--- src/rtl/serial_tx_unit.sv ---
// serial_tx_unit
//   Framed serial transmitter fed by the read/transmit flow controller.
//   A word is captured from dataIn on sampleData (IDLE only). A rising edge
//   on txData then sends: start bit (0), DATA_WIDTH data bits LSB first,
//   an optional parity bit, and a stop bit (1). Each bit is held for
//   CLKS_PER_BIT cycles. txDone pulses for one cycle once the stop bit ends.
//
// Ports
//   clk        : system clock, rising edge
//   reset      : asynchronous active-low reset
//   active     : block enable; low aborts a frame and idles the line
//   sampleData : load dataIn into the holding register
//   txData     : transmit request, rising-edge sensitive
//   dataIn     : parallel word to send
//   txOut      : serial line, idle high
//   txDone     : one-cycle pulse after the stop bit
//   txBusy     : high while a frame is on the line
//
// state    | meaning
// ---------+-----------------------------------------------------
// S_IDLE   | line idle high, accepts capture and start
// S_START  | driving start bit
// S_DATA   | driving data bits, LSB first
// S_PARITY | driving parity bit (PARITY != 0 only)
// S_STOP   | driving stop bit
// S_DONE   | txDone high for one cycle; a new start is accepted here

module serial_tx_unit #(
  parameter int DATA_WIDTH   = 8,
  parameter int CLKS_PER_BIT = 4,
  parameter int PARITY       = 0
) (
  input  logic                  clk,
  input  logic                  reset,
  input  logic                  active,
  input  logic                  sampleData,
  input  logic                  txData,
  input  logic [DATA_WIDTH-1:0] dataIn,
  output logic                  txOut,
  output logic                  txDone,
  output logic                  txBusy
);

  localparam int BW = $clog2(DATA_WIDTH + 1);
  localparam int CW = (CLKS_PER_BIT > 1) ? $clog2(CLKS_PER_BIT) : 1;
  localparam logic [CW-1:0] CYC_LAST = CW'(CLKS_PER_BIT - 1);
  localparam logic [BW-1:0] BIT_LAST = BW'(DATA_WIDTH - 1);

  typedef enum logic [2:0] {
    S_IDLE, S_START, S_DATA, S_PARITY, S_STOP, S_DONE
  } state_t;

  state_t                state_q, state_d;
  logic [CW-1:0]         cyc_q, cyc_d;
  logic [BW-1:0]         bit_q, bit_d;
  logic [DATA_WIDTH-1:0] shreg_q, shreg_d;
  logic [DATA_WIDTH-1:0] hold_q, hold_d;
  logic                  par_q, par_d;
  logic                  tx_prev_q, tx_prev_d;
  logic                  tx_out_q, tx_out_d;
  logic                  busy_q, busy_d;
  logic                  done_q, done_d;

  logic                  start;
  logic                  bit_end;
  logic [DATA_WIDTH-1:0] word;

  assign start   = txData & ~tx_prev_q;
  assign bit_end = (cyc_q == CYC_LAST);
  // Same-edge capture and start sends the incoming word, not the stale one.
  assign word    = sampleData ? dataIn : hold_q;

  always_comb begin
    state_d   = state_q;
    cyc_d     = cyc_q;
    bit_d     = bit_q;
    shreg_d   = shreg_q;
    hold_d    = hold_q;
    par_d     = par_q;
    tx_prev_d = txData;
    tx_out_d  = tx_out_q;
    busy_d    = busy_q;
    done_d    = done_q;

    if (!active) begin
      state_d  = S_IDLE;
      cyc_d    = '0;
      bit_d    = '0;
      tx_out_d = 1'b1;
      busy_d   = 1'b0;
      done_d   = 1'b0;
    end else begin
      unique case (state_q)
        S_IDLE, S_DONE: begin
          done_d = 1'b0;
          if (state_q == S_IDLE && sampleData) hold_d = dataIn;
          if (start) begin
            state_d  = S_START;
            shreg_d  = word;
            // Even parity: bit equals XOR of data; odd parity inverts it.
            par_d    = (^word) ^ (PARITY == 2);
            cyc_d    = '0;
            bit_d    = '0;
            tx_out_d = 1'b0;
            busy_d   = 1'b1;
          end else begin
            state_d = S_IDLE;
          end
        end
        S_START: begin
          if (bit_end) begin
            cyc_d    = '0;
            state_d  = S_DATA;
            tx_out_d = shreg_q[0];
          end else begin
            cyc_d = cyc_q + 1'b1;
          end
        end
        S_DATA: begin
          if (bit_end) begin
            cyc_d   = '0;
            shreg_d = shreg_q >> 1;
            if (bit_q == BIT_LAST) begin
              bit_d = '0;
              if (PARITY != 0) begin
                state_d  = S_PARITY;
                tx_out_d = par_q;
              end else begin
                state_d  = S_STOP;
                tx_out_d = 1'b1;
              end
            end else begin
              bit_d    = bit_q + 1'b1;
              tx_out_d = shreg_d[0];
            end
          end else begin
            cyc_d = cyc_q + 1'b1;
          end
        end
        S_PARITY: begin
          if (bit_end) begin
            cyc_d    = '0;
            state_d  = S_STOP;
            tx_out_d = 1'b1;
          end else begin
            cyc_d = cyc_q + 1'b1;
          end
        end
        S_STOP: begin
          if (bit_end) begin
            cyc_d    = '0;
            state_d  = S_DONE;
            tx_out_d = 1'b1;
            busy_d   = 1'b0;
            done_d   = 1'b1;
          end else begin
            cyc_d = cyc_q + 1'b1;
          end
        end
        default: begin
          state_d  = S_IDLE;
          tx_out_d = 1'b1;
          busy_d   = 1'b0;
          done_d   = 1'b0;
        end
      endcase
    end
  end

  always_ff @(posedge clk or negedge reset) begin
    if (!reset) begin
      state_q   <= S_IDLE;
      cyc_q     <= '0;
      bit_q     <= '0;
      shreg_q   <= '0;
      hold_q    <= '0;
      par_q     <= 1'b0;
      tx_prev_q <= 1'b0;
      tx_out_q  <= 1'b1;
      busy_q    <= 1'b0;
      done_q    <= 1'b0;
    end else begin
      state_q   <= state_d;
      cyc_q     <= cyc_d;
      bit_q     <= bit_d;
      shreg_q   <= shreg_d;
      hold_q    <= hold_d;
      par_q     <= par_d;
      tx_prev_q <= tx_prev_d;
      tx_out_q  <= tx_out_d;
      busy_q    <= busy_d;
      done_q    <= done_d;
    end
  end

  assign txOut  = tx_out_q;
  assign txDone = done_q;
  assign txBusy = busy_q;

endmodule

--- config.mk ---
export PLATFORM = asap7
export DESIGN_NAME = serial_tx_unit
export DESIGN_NICKNAME = d
export VERILOG_FILES = /design/src/rtl/serial_tx_unit.sv
export SDC_FILE = /design/constraint.sdc
export NUM_CORES = 1
export LEC_CHECK = 0
export BUFFER_PORTS_ARGS = -buffer_cell BUFx2_ASAP7_75t_R
export CAP_MARGIN = 10
export CORE_ASPECT_RATIO = 1.25
export CORE_MARGIN = 2
export CORE_UTILIZATION = 40
export CORNER = TC
export DETAILED_ROUTE_END_ITERATION = 16
export GPL_TIMING_DRIVEN = 0
export MAX_ROUTING_LAYER = M5
export RECOVER_POWER = 50
export REMOVE_ABC_BUFFERS = 1
export SETUP_SLACK_MARGIN = 10.0
export SLEW_MARGIN = 20
export SYNTH_ARGS = -nofsm -noshare
export SYNTH_HDL_FRONTEND = slang
export SYNTH_SLANG_ARGS = --single-unit
export TNS_END_PERCENT = 100
--- constraint.sdc ---
# times in ps, capacitances in fF
create_clock -name clk -period 350 [get_ports clk]
set_input_delay 35 -clock clk [delete_from_list [all_inputs] [get_ports clk]]
set_output_delay 35 -clock clk [all_outputs]
set_load 2 [all_outputs]
==> results of run 1 <==
-- final cells by class --
cell class / instances / area, sq um / share of cell area (%)
flip-flops and latches: 29 / 11.0 / 35.8
well taps: 66 / 1.92 / 6.26
multi-input cells: 129 / 13.5 / 43.8
clock buffers: 7 / 0.612 / 1.99
tie cells: 29 / 1.27 / 4.13
repair buffers: 21 / 1.65 / 5.36
inverters: 19 / 0.846 / 2.75
-- metrics by stage --
| stage | util (%) | area (sq um) | setup slack (ps) | instances |
|---|---|---|---|---|
| floorplan | - | 26.6 | 22.9 | 206 |
| global placement | 45.9 | 29.6 | -27.6 | 287 |
| detailed placement | 45.9 | 29.6 | -28.1 | 287 |
| CTS | 47.6 | 30.7 | 31.9 | 299 |
| global route | 47.7 | 30.7 | 20.2 | 300 |
| finish | 47.7 | 30.7 | 33.9 | 300 |
-- worst max-delay path by stage --
stage / startpoint / end / slack [ps]
finish: state_q[2] / shreg_q[5] / 34
global route: state_q[2] / shreg_q[5] / 20
CTS: state_q[2] / shreg_q[2] / 32
detailed placement: state_q[1] / shreg_q[3] / -28
global placement: state_q[1] / shreg_q[5] / -28
floorplan: state_q[1] / shreg_q[0] / 23
-- registers in the layout (all words and copies together) (netlist names) --
signal and count:
cyc_q 2, state_q 3, shreg_q 8, txOut 1, hold_q 8, txDone 1, bit_q 4, tx_prev_q 1
txBusy 1
-- power groups by stage --
stage / clock network (mW) / registers, mW / logic, mW
after global routing: 0.0643 / 0.169 / 0.197
after CTS: 0.0608 / 0.166 / 0.188
after global placement: 0 / 0.174 / 0.173
after detailed placement: 0 / 0.173 / 0.174
after floorplan: 0 / 0.169 / 0.152
final: 0.0591 / 0.166 / 0.187
-- worst reg2reg max path, stage delays in order (launching register included) --
cell	delay, ps
DFFASRHQNx1	112
AND2x2	58
AND4x2	65
NOR2x2	40
OAI21x1	23
-- what timing repair did --
action	4_1_cts	5_1_grt
setup buffers	4	0
endpoints found under the setup margin	11	0
resized for setup	1	0
endpoints found under the hold margin	1	1
hold buffers	1	1
-- logic make-up (layout without fill, tap and decap cells) --
logic type,Yosys count,in the layout
and+or+nand+nor,68,68
AOI/OAI and AO/OA,59,59
buffers and inverters,33,47
DFF,29,29
xor gates and xnor gates,2,2
other,1,29
-- layer usage --
layer / part of all wire, % / up-vias
M7: 0 / -
M3: 50 / 77
M4: 5.7 / 13
M2: 41 / 1023
M6: 0 / 0
M1: - / 727
M5: 2.9 / 0
-- cell usage in the layout (no fill, tap or decap), types with 3 or more instances in the layout --
cell | Yosys | final
AND2x2 | 7 | 7
AND3x1 | 7 | 7
AND4x1 | 5 | 5
AO21x1 | 21 | 21
AO21x2 | 4 | 4
AO221x1 | 3 | 3
AOI221x1 | 7 | 7
BUFx2 | 6 | 23
BUFx3 | 2 | 3
DFFASRHQNx1 | 29 | 29
INVx1 | 19 | 18
NAND2x1 | 8 | 8
NOR2x1 | 20 | 20
OA211x2 | 3 | 3
OA21x2 | 8 | 8
OAI21x1 | 10 | 10
OR3x1 | 12 | 12
TIEHIx1 | 1 | 29
==> flow_summary.ini, run 1 <==
[placed_design]
numPortBuffers = 15
routabilityCongestion = 0.581
dp_hpwl_microns = 334

[worst_setup_path]
cp-start-kind = register
path_class = reg -> reg
cp.required_ps = 380
worst-r2r-cell-count = 4
cp_max_fo = 14
crit_path_max_incr_delay_ps = 112
reg2reg_to = shreg_q[5]
worst-path-stages = 4
crit_family = simple AND/OR/NAND/NOR gates
cp_num_buf_inv = 0
arrival_ps = 346
crit_path_top_delay_cell = DFFASRHQNx1
critical_path.cell_chain = AND2x2 > AND4x2 > NOR2x2 > OAI21x1
cp-end-kind = register
r2r_slack_ps = 34
reg2reg_from = state_q[2]

[clocking]
htree_levels = 2
root_buffer = BUFx2
cts_buffers = 5
cts_buffer_depth = 2
cts_tree = built
clock-sinks = 29
clk_latency_ps = 50
path_clk_slew_ps = 27

[power]
p_int_mw = 0.254
pwr_density_cell_nw_per_um2 = 13400
p_total_mw = 0.413
p_leak_nw = 19.2
vdd_drop_max_mv = 2.05
switching_share_pct = 38.5
comb_power_share_pct = 45.4
clockPowerShare_pct = 14.3
pwr-share-seq_pct = 40.3
switchingPower_mw = 0.159

[status]
status = finished clean

[min_path]
min_path_type = in -> reg
hold_path_end = hold_q[2]
whs_path_depth = 2
hp-start = dataIn[2]

[detailed_routing]
dr.first_iter.drc_count = 78
wl_m2_microns = 201
wl_per_cell_microns = 1.63
drtAntennaViolNets = 0
dr_wl_m3_microns = 246
wl_m4_microns = 28
wl_microns = 490
dr.pass1.iters = 3
routed_via_density = 6.13
drc = 0
vias = 1840

[yosys]
netlist_instances = 192
synthAdderAreaFrac_pct = 0
synth_compound_area_share_pct = 25.5
mappedNetlistArea_sq_um = 26.8
yosys.area.top_type = DFFASRHQNx1
ys.warnings.count = 1
synth-seq-cells = 29
ys.flop_type = DFFASRHQNx1
synth_cell_types = 31
async_reset_ff_share_pct = 100
synth_xor_area_share_pct = 1.20
synth.most_common_cell = DFFASRHQNx1
synth_area_leaders = DFFASRHQNx1 41%, AO21x1 6.9%, NOR2x1 6.5%
synthTopCellsByCount = 29 x DFFASRHQNx1, 21 x AO21x1, 20 x NOR2x1
synth_area_per_cell_sq_um = 0.139
synth_top_cell_area_share_pct = 41.1
synth_comb_area_leader = compound AO/OA/AOI/OAI gates
yosysSeqAreaShare_pct = 41.1
synth-simple-area-share_pct = 23.6

[sta]
rsz0062_at_grt = false
hold_slack_ps = 4.17
hold_violations = 0
setup_viol = 0
max_clock_freq_mhz = 3160
skew_ps = 4.18
fin_tns_setup_ps = 0
slew_headroom_pct = 57.2
finalCritPeriodShare_pct = 90.3
period_minus_slack_ps = 316
slew_violations = 0
tightest_slew_ps = 137

[floorplan]
die_y_microns = 13.1
ioPinCount = 16
core_sq_um = 64.5
start_util_pct = 41.5
die_w_microns = 11.3
dieArea_sq_um = 149
rows = 33

[layout]
syn_to_final_growth_pct = 14.9
n_antenna_cell = 0
drive_above_1_share_pct = 24.4
fillers = 394
nNetsFinal = 247

[global_route]
grt_usage_pct = 5.31
grt_max_degree = 30
use_m4_pct = 1.24
grt_pass1_wl_microns = 783
use_m2_pct = 9.02
grt_pass1_vias = 1664
use_m3_pct = 8.20
grt.busiest_layer = M2
grt_overflow = 0

[job]
maxCapViolCount = 0
(Power assumes the default switching activity.)
==> run 2, diff against run 1 <==
--- a/config.mk
+++ b/config.mk
@@ -5,6 +5,7 @@
 export SDC_FILE = /design/constraint.sdc
 export NUM_CORES = 1
 export LEC_CHECK = 0
+export ABC_AREA = 1
 export BUFFER_PORTS_ARGS = -buffer_cell BUFx2_ASAP7_75t_R
 export CAP_MARGIN = 10
 export CORE_ASPECT_RATIO = 1.25
@@ -12,7 +13,6 @@
 export CORE_UTILIZATION = 40
 export CORNER = TC
 export DETAILED_ROUTE_END_ITERATION = 16
-export GPL_TIMING_DRIVEN = 0
 export MAX_ROUTING_LAYER = M5
 export RECOVER_POWER = 50
 export REMOVE_ABC_BUFFERS = 1
==> constraint.sdc (replaced) <==
# times in ps, capacitances in fF
create_clock -name clk -period 360 [get_ports clk]
set_input_delay 36 -clock clk [delete_from_list [all_inputs] [get_ports clk]]
set_output_delay 36 -clock clk [all_outputs]
set_load 2 [all_outputs]
==> run 2 against run 1 <==
Count of clock-buffer cells in the layout stayed put. Sequential share of layout area is 2.6 points lower. Non-clock buffer count is 1 lower. Largest power group unchanged. Register-to-register slack better by 17 ps. Power is 15% higher. Final cell count is 11% higher. Worst hold slack better by 0.77 ps.
==> flow_summary.ini, run 2 <==
[worst_setup_path]
crit_path_top_delay_cell = DFFASRHQNx1
cp_max_fo = 8
cp-end-kind = register
cp_common_cell = NAND2x1
arrival_ps = 343
critical_path.cell_chain = NAND2x1 > NOR2x1 > OAI21x1 > NOR2x2 > NOR2x1 > NAND2x1 > NAND2x1
crit_path_max_incr_delay_ps = 99
cp.required_ps = 393
path_class = reg -> reg
cp-start-kind = register

[placed_design]
dp_hpwl_microns = 400
placed_area_sq_um = 32.3
placed_cells = 324
preCtsSetupSlack_ps = 55.2
numPortBuffers = 15
routabilityCongestion = 0.574

[yosys]
synth_top_cell_area_share_pct = 38.0
yosys.area.top_type = DFFASRHQNx1
ys.warnings.count = 1
synth-seq-cells = 29
netlist_instances = 221
async_reset_ff_share_pct = 100
synth_cell_types = 24
ys.flop_type = DFFASRHQNx1
synth_area_leaders = DFFASRHQNx1 38%, OAI21x1 15%, NOR2x1 12%
synth_area_per_cell_sq_um = 0.131
yosysSeqAreaShare_pct = 38.0
mappedNetlistArea_sq_um = 28.9
synthTopCellsByCount = 38 x NOR2x1, 38 x OAI21x1, 29 x DFFASRHQNx1

[global_route]
grt_overflow = 0
grt_max_degree = 30
grt_usage_pct = 5.60
grt_pass1_vias = 1897
grt_pass1_wl_microns = 875

[detailed_routing]
wl_per_cell_microns = 1.56
wl_microns = 521
drc = 0
vias = 1884
dr.pass1.iters = 2
drtAntennaViolNets = 0
routed_via_density = 5.64
dr.first_iter.drc_count = 27

[clocking]
cts_resized = 0
htree_levels = 2
clk_latency_ps = 51
cts_buffers = 5
cts_tree = built
cts_buffer_depth = 2
clock-sinks = 29
path_clk_slew_ps = 29
root_buffer = BUFx2

[sta]
slew_headroom_pct = 56.2
tightest_slew_ps = 140
skew_ps = 4.78
hold_slack_ps = 4.94
finalCritPeriodShare_pct = 85.9
setup_slack_ps = 50.7
setup_viol = 0
period_minus_slack_ps = 309
hold_violations = 0
fin_tns_setup_ps = 0
max_clock_freq_mhz = 3230
slew_violations = 0
rsz0062_at_grt = false

[layout]
syn_to_final_growth_pct = 14.7
reg.largest.list = hold_q: 8 flops, shreg_q: 8 flops, bit_q: 4 flops
postLayoutCellArea_sq_um = 33.1
nNetsFinal = 279
multi_input_area_sq_um = 15.6
regArea_sq_um = 11.0
fillers = 375
drive_above_1_share_pct = 17.3
stdcell_count = 334
fin_util_pct = 48.1
mostFrequentLayoutCells = 38 x NOR2x1, 38 x OAI21x1, 29 x DFFASRHQNx1, 29 x TIEHIx1, 28 x AO21x1
n_antenna_cell = 0

[power]
pwr_density_cell_nw_per_um2 = 14300
vdd_drop_max_mv = 2.56
p_leak_nw = 20.5
p_total_mw = 0.474

[floorplan]
start_util_pct = 41.9
dieArea_sq_um = 157
core_sq_um = 68.9
die_y_microns = 13.5
die_w_microns = 11.6
ioPinCount = 16
rows = 34

[min_path]
min_path_type = in -> reg

[status]
status = finished clean

[job]
maxCapViolCount = 0
-- run 2: worst max-delay path: cells and delay by family (launching register included) --
kind	cells	cell delay, ps
DFF	1	99
and+or+nand+nor	6	156
AOI/OAI and AO/OA	1	33
-- run 2: power by group --
part	switching, mW	internal (mW)	leakage (nW)	total [mW]
logic	0.151	0.0966	15.2	0.247
registers	0.0349	0.133	4.68	0.168
clock network	0.0325	0.0261	0.648	0.0586
total	0.218	0.255	20.5	0.474
-- run 2: path summary, 6_finish.rpt --
| kind | start | endpoint | slack, ps | cells past startpoint |
|---|---|---|---|---|
| max in group asynchronous | reset | txOut | 291 | 1 |
| setup / recovery | state_q[0] | cyc_q[1] | 51 | 7 |
| hold / removal | dataIn[5] | hold_q[5] | 5 | 2 |
| setup reg to reg | state_q[0] | cyc_q[1] | 51 | 7 |
| min in group asynchronous | reset | bit_q[2] | 6 | 1 |
| hold reg to reg | bit_q[3] | bit_q[3] | 55 | 1 |
-- run 2: kinds of logic (layout without fill, tap and decap cells) --
group	Yosys count	in the layout	share of synthesized area, %
xor+xnor	2	2	1.11
simple gates	74	74	24.2
flops	29	29	38.0
buf+inv	37	54	7.92
compound gates	78	78	28.6
other cells	1	29	0.151
-- run 2: layer usage --
layer  track usage (%)  part of all wire, %  up-vias  wire length [microns]
M7                   -                    0        -                      0
M6                   -                    0        0                      0
M5                1.41                  3.1        0                     16
M4                1.47                  5.2       10                     27
M3                9.16                   51       44                    266
M2                8.76                   40     1060                    209
M1                   -                    -      770                      -
-- run 2: repair_timing --
item / 4_1_cts / 5_1_grt
hold buffers: 2 / 1
endpoints found under the hold margin: 1 / 1
setup buffers: 0 / 0
-- run 2: layout make-up --
| class | count | area share, % |
|---|---|---|
| clock buffer | 7 | 1.85 |
| inverter | 27 | 3.70 |
| multi-input combinational | 154 | 47.0 |
| sequential | 29 | 33.2 |
| tap | 68 | 5.98 |
| tie | 29 | 3.83 |
| timing repair buffer | 20 | 4.49 |
==> run 3, diff against run 2 <==
--- a/config.mk
+++ b/config.mk
@@ -14,6 +14,7 @@
 export CORNER = TC
 export DETAILED_ROUTE_END_ITERATION = 16
 export MAX_ROUTING_LAYER = M5
+export PLACE_DENSITY = 0.56
 export RECOVER_POWER = 50
 export REMOVE_ABC_BUFFERS = 1
 export SETUP_SLACK_MARGIN = 10.0
==> run 3 against run 2 <==
Clock power increased by 33%. Register-to-register slack barely moved. Clock skew down 0.78 ps. Sequential share of layout area is 0.30 points lower. Cell area increased by 0.92%. Largest cell class unchanged. Largest power group unchanged. Maximum frequency is 0.14% higher. Core utilization increased by 0.44 points. Final cell count increased by 0.30%. Critical path type unchanged. Worst hold slack got worse by 1.5 ps. Die area unchanged. Worst setup slack better by 0.42 ps. Global-route usage barely moved. Highest routed layer unchanged.
==> flow_summary.ini, run 3 (synthesis results as in run 2) <==
[sta]
skew_ps = 4.01
setup_slack_ps = 51.2
hold_slack_ps = 3.40
fin_tns_setup_ps = 0
rsz0062_at_grt = false
finalCritPeriodShare_pct = 85.8
period_minus_slack_ps = 309
max_clock_freq_mhz = 3240
slew_headroom_pct = 56.3
hold_violations = 0
slew_violations = 0
setup_viol = 0
tightest_slew_ps = 140

[floorplan]
rows = 34
start_util_pct = 41.9
die_y_microns = 13.5
ioPinCount = 16
core_sq_um = 68.9
dieArea_sq_um = 157
die_w_microns = 11.6

[layout]
nNetsFinal = 279
reg.largest.list = hold_q: 8 flops, shreg_q: 8 flops, bit_q: 4 flops
multi_input_area_sq_um = 15.6
postLayoutCellArea_sq_um = 33.4
mostFrequentLayoutCells = 38 x NOR2x1, 38 x OAI21x1, 29 x DFFASRHQNx1, 29 x TIEHIx1, 28 x AO21x1
drive_above_1_share_pct = 17.6
stdcell_count = 335
syn_to_final_growth_pct = 15.7
n_antenna_cell = 0
fin_util_pct = 48.5
fillers = 398
regArea_sq_um = 11.0

[placed_design]
dp_hpwl_microns = 410
placed_area_sq_um = 32.3
numPortBuffers = 15
preCtsSetupSlack_ps = 54.7
placed_cells = 324
routabilityCongestion = 0.568

[global_route]
grt_overflow = 0
grt_pass1_wl_microns = 882
grt_max_degree = 30
grt_usage_pct = 5.64
grt_pass1_vias = 1835

[worst_setup_path]
r2r_slack_ps = 51
worst-r2r-cell-count = 7
cp-end-kind = register
cp_max_fo = 8
cp-start-kind = register
path_class = reg -> reg
arrival_ps = 342
cp.required_ps = 393

[job]
maxCapViolCount = 0

[clocking]
root_buffer = BUFx2
htree_levels = 2
cts_buffers = 5
cts_resized = 0
clock-sinks = 29
clk_latency_ps = 50
holdBufCountCts = 2
cts_buffer_depth = 2
cts_tree = built
post-cts-setup-buffer-count = 0
path_clk_slew_ps = 29

[detailed_routing]
drc = 0
dr.first_iter.drc_count = 53
wl_microns = 521
routed_via_density = 5.64
drtAntennaViolNets = 0
wl_per_cell_microns = 1.56
vias = 1889
dr.pass1.iters = 2

[power]
p_total_mw = 0.493
pwr_density_cell_nw_per_um2 = 14700
p_leak_nw = 21.0
vdd_drop_max_mv = 2.47

[status]
status = finished clean

[min_path]
min_path_type = in -> async
==> run 3: changes by cell type in the layout (fill, tap and decap cells not counted) <==
cell,before,now
BUFx2,24,23
BUFx8,1,2
BUFx10,0,1
==> run 3: power by group <==
group / internal (mW) / leakage [nW] / switching [mW]
Sequential: 0.133 / 4.68 / 0.0350
Clock: 0.0441 / 1.13 / 0.0340
Combinational: 0.0965 / 15.2 / 0.151
Total: 0.273 / 21.0 / 0.220
==> run 3: final timing paths <==
check	from	end
worst max-delay path	state_q[0]	cyc_q[1]
worst min-delay path	reset	shreg_q[2]
worst max register to register	state_q[0]	cyc_q[1]
worst min register to register	bit_q[3]	bit_q[3]
max in group asynchronous	reset	txOut
min in group clk	dataIn[6]	hold_q[6]
==> run 3: worst max-delay path, cell delays in order (launching register included) <==
cell         delay, ps
DFFASRHQNx1         99
NAND2x1             51
NOR2x1              21
OAI21x1             33
NOR2x2              35
NOR2x1              24
NAND2x1             13
NAND2x1             12
==> run 3: per-layer routing <==
metal | wire length, microns | vias up | share of wire [%] | GRT usage (%)
M1 | - | 771 | - | -
M2 | 197 | 1054 | 38 | 8.69
M3 | 275 | 52 | 53 | 9.35
M4 | 33 | 12 | 6.3 | 1.52
M5 | 14 | 0 | 2.7 | 1.36
M6 | 0 | 0 | 0 | -
M7 | 0 | - | 0 | -
==> run 3: cell type report <==
cell class | instances | share of cell area [%]
clock buffer | 8 | 2.75
inverter | 27 | 3.66
multi-input combinational | 154 | 46.6
sequential | 29 | 32.9
tap | 68 | 5.93
tie | 29 | 3.79
timing repair buffer | 20 | 4.45
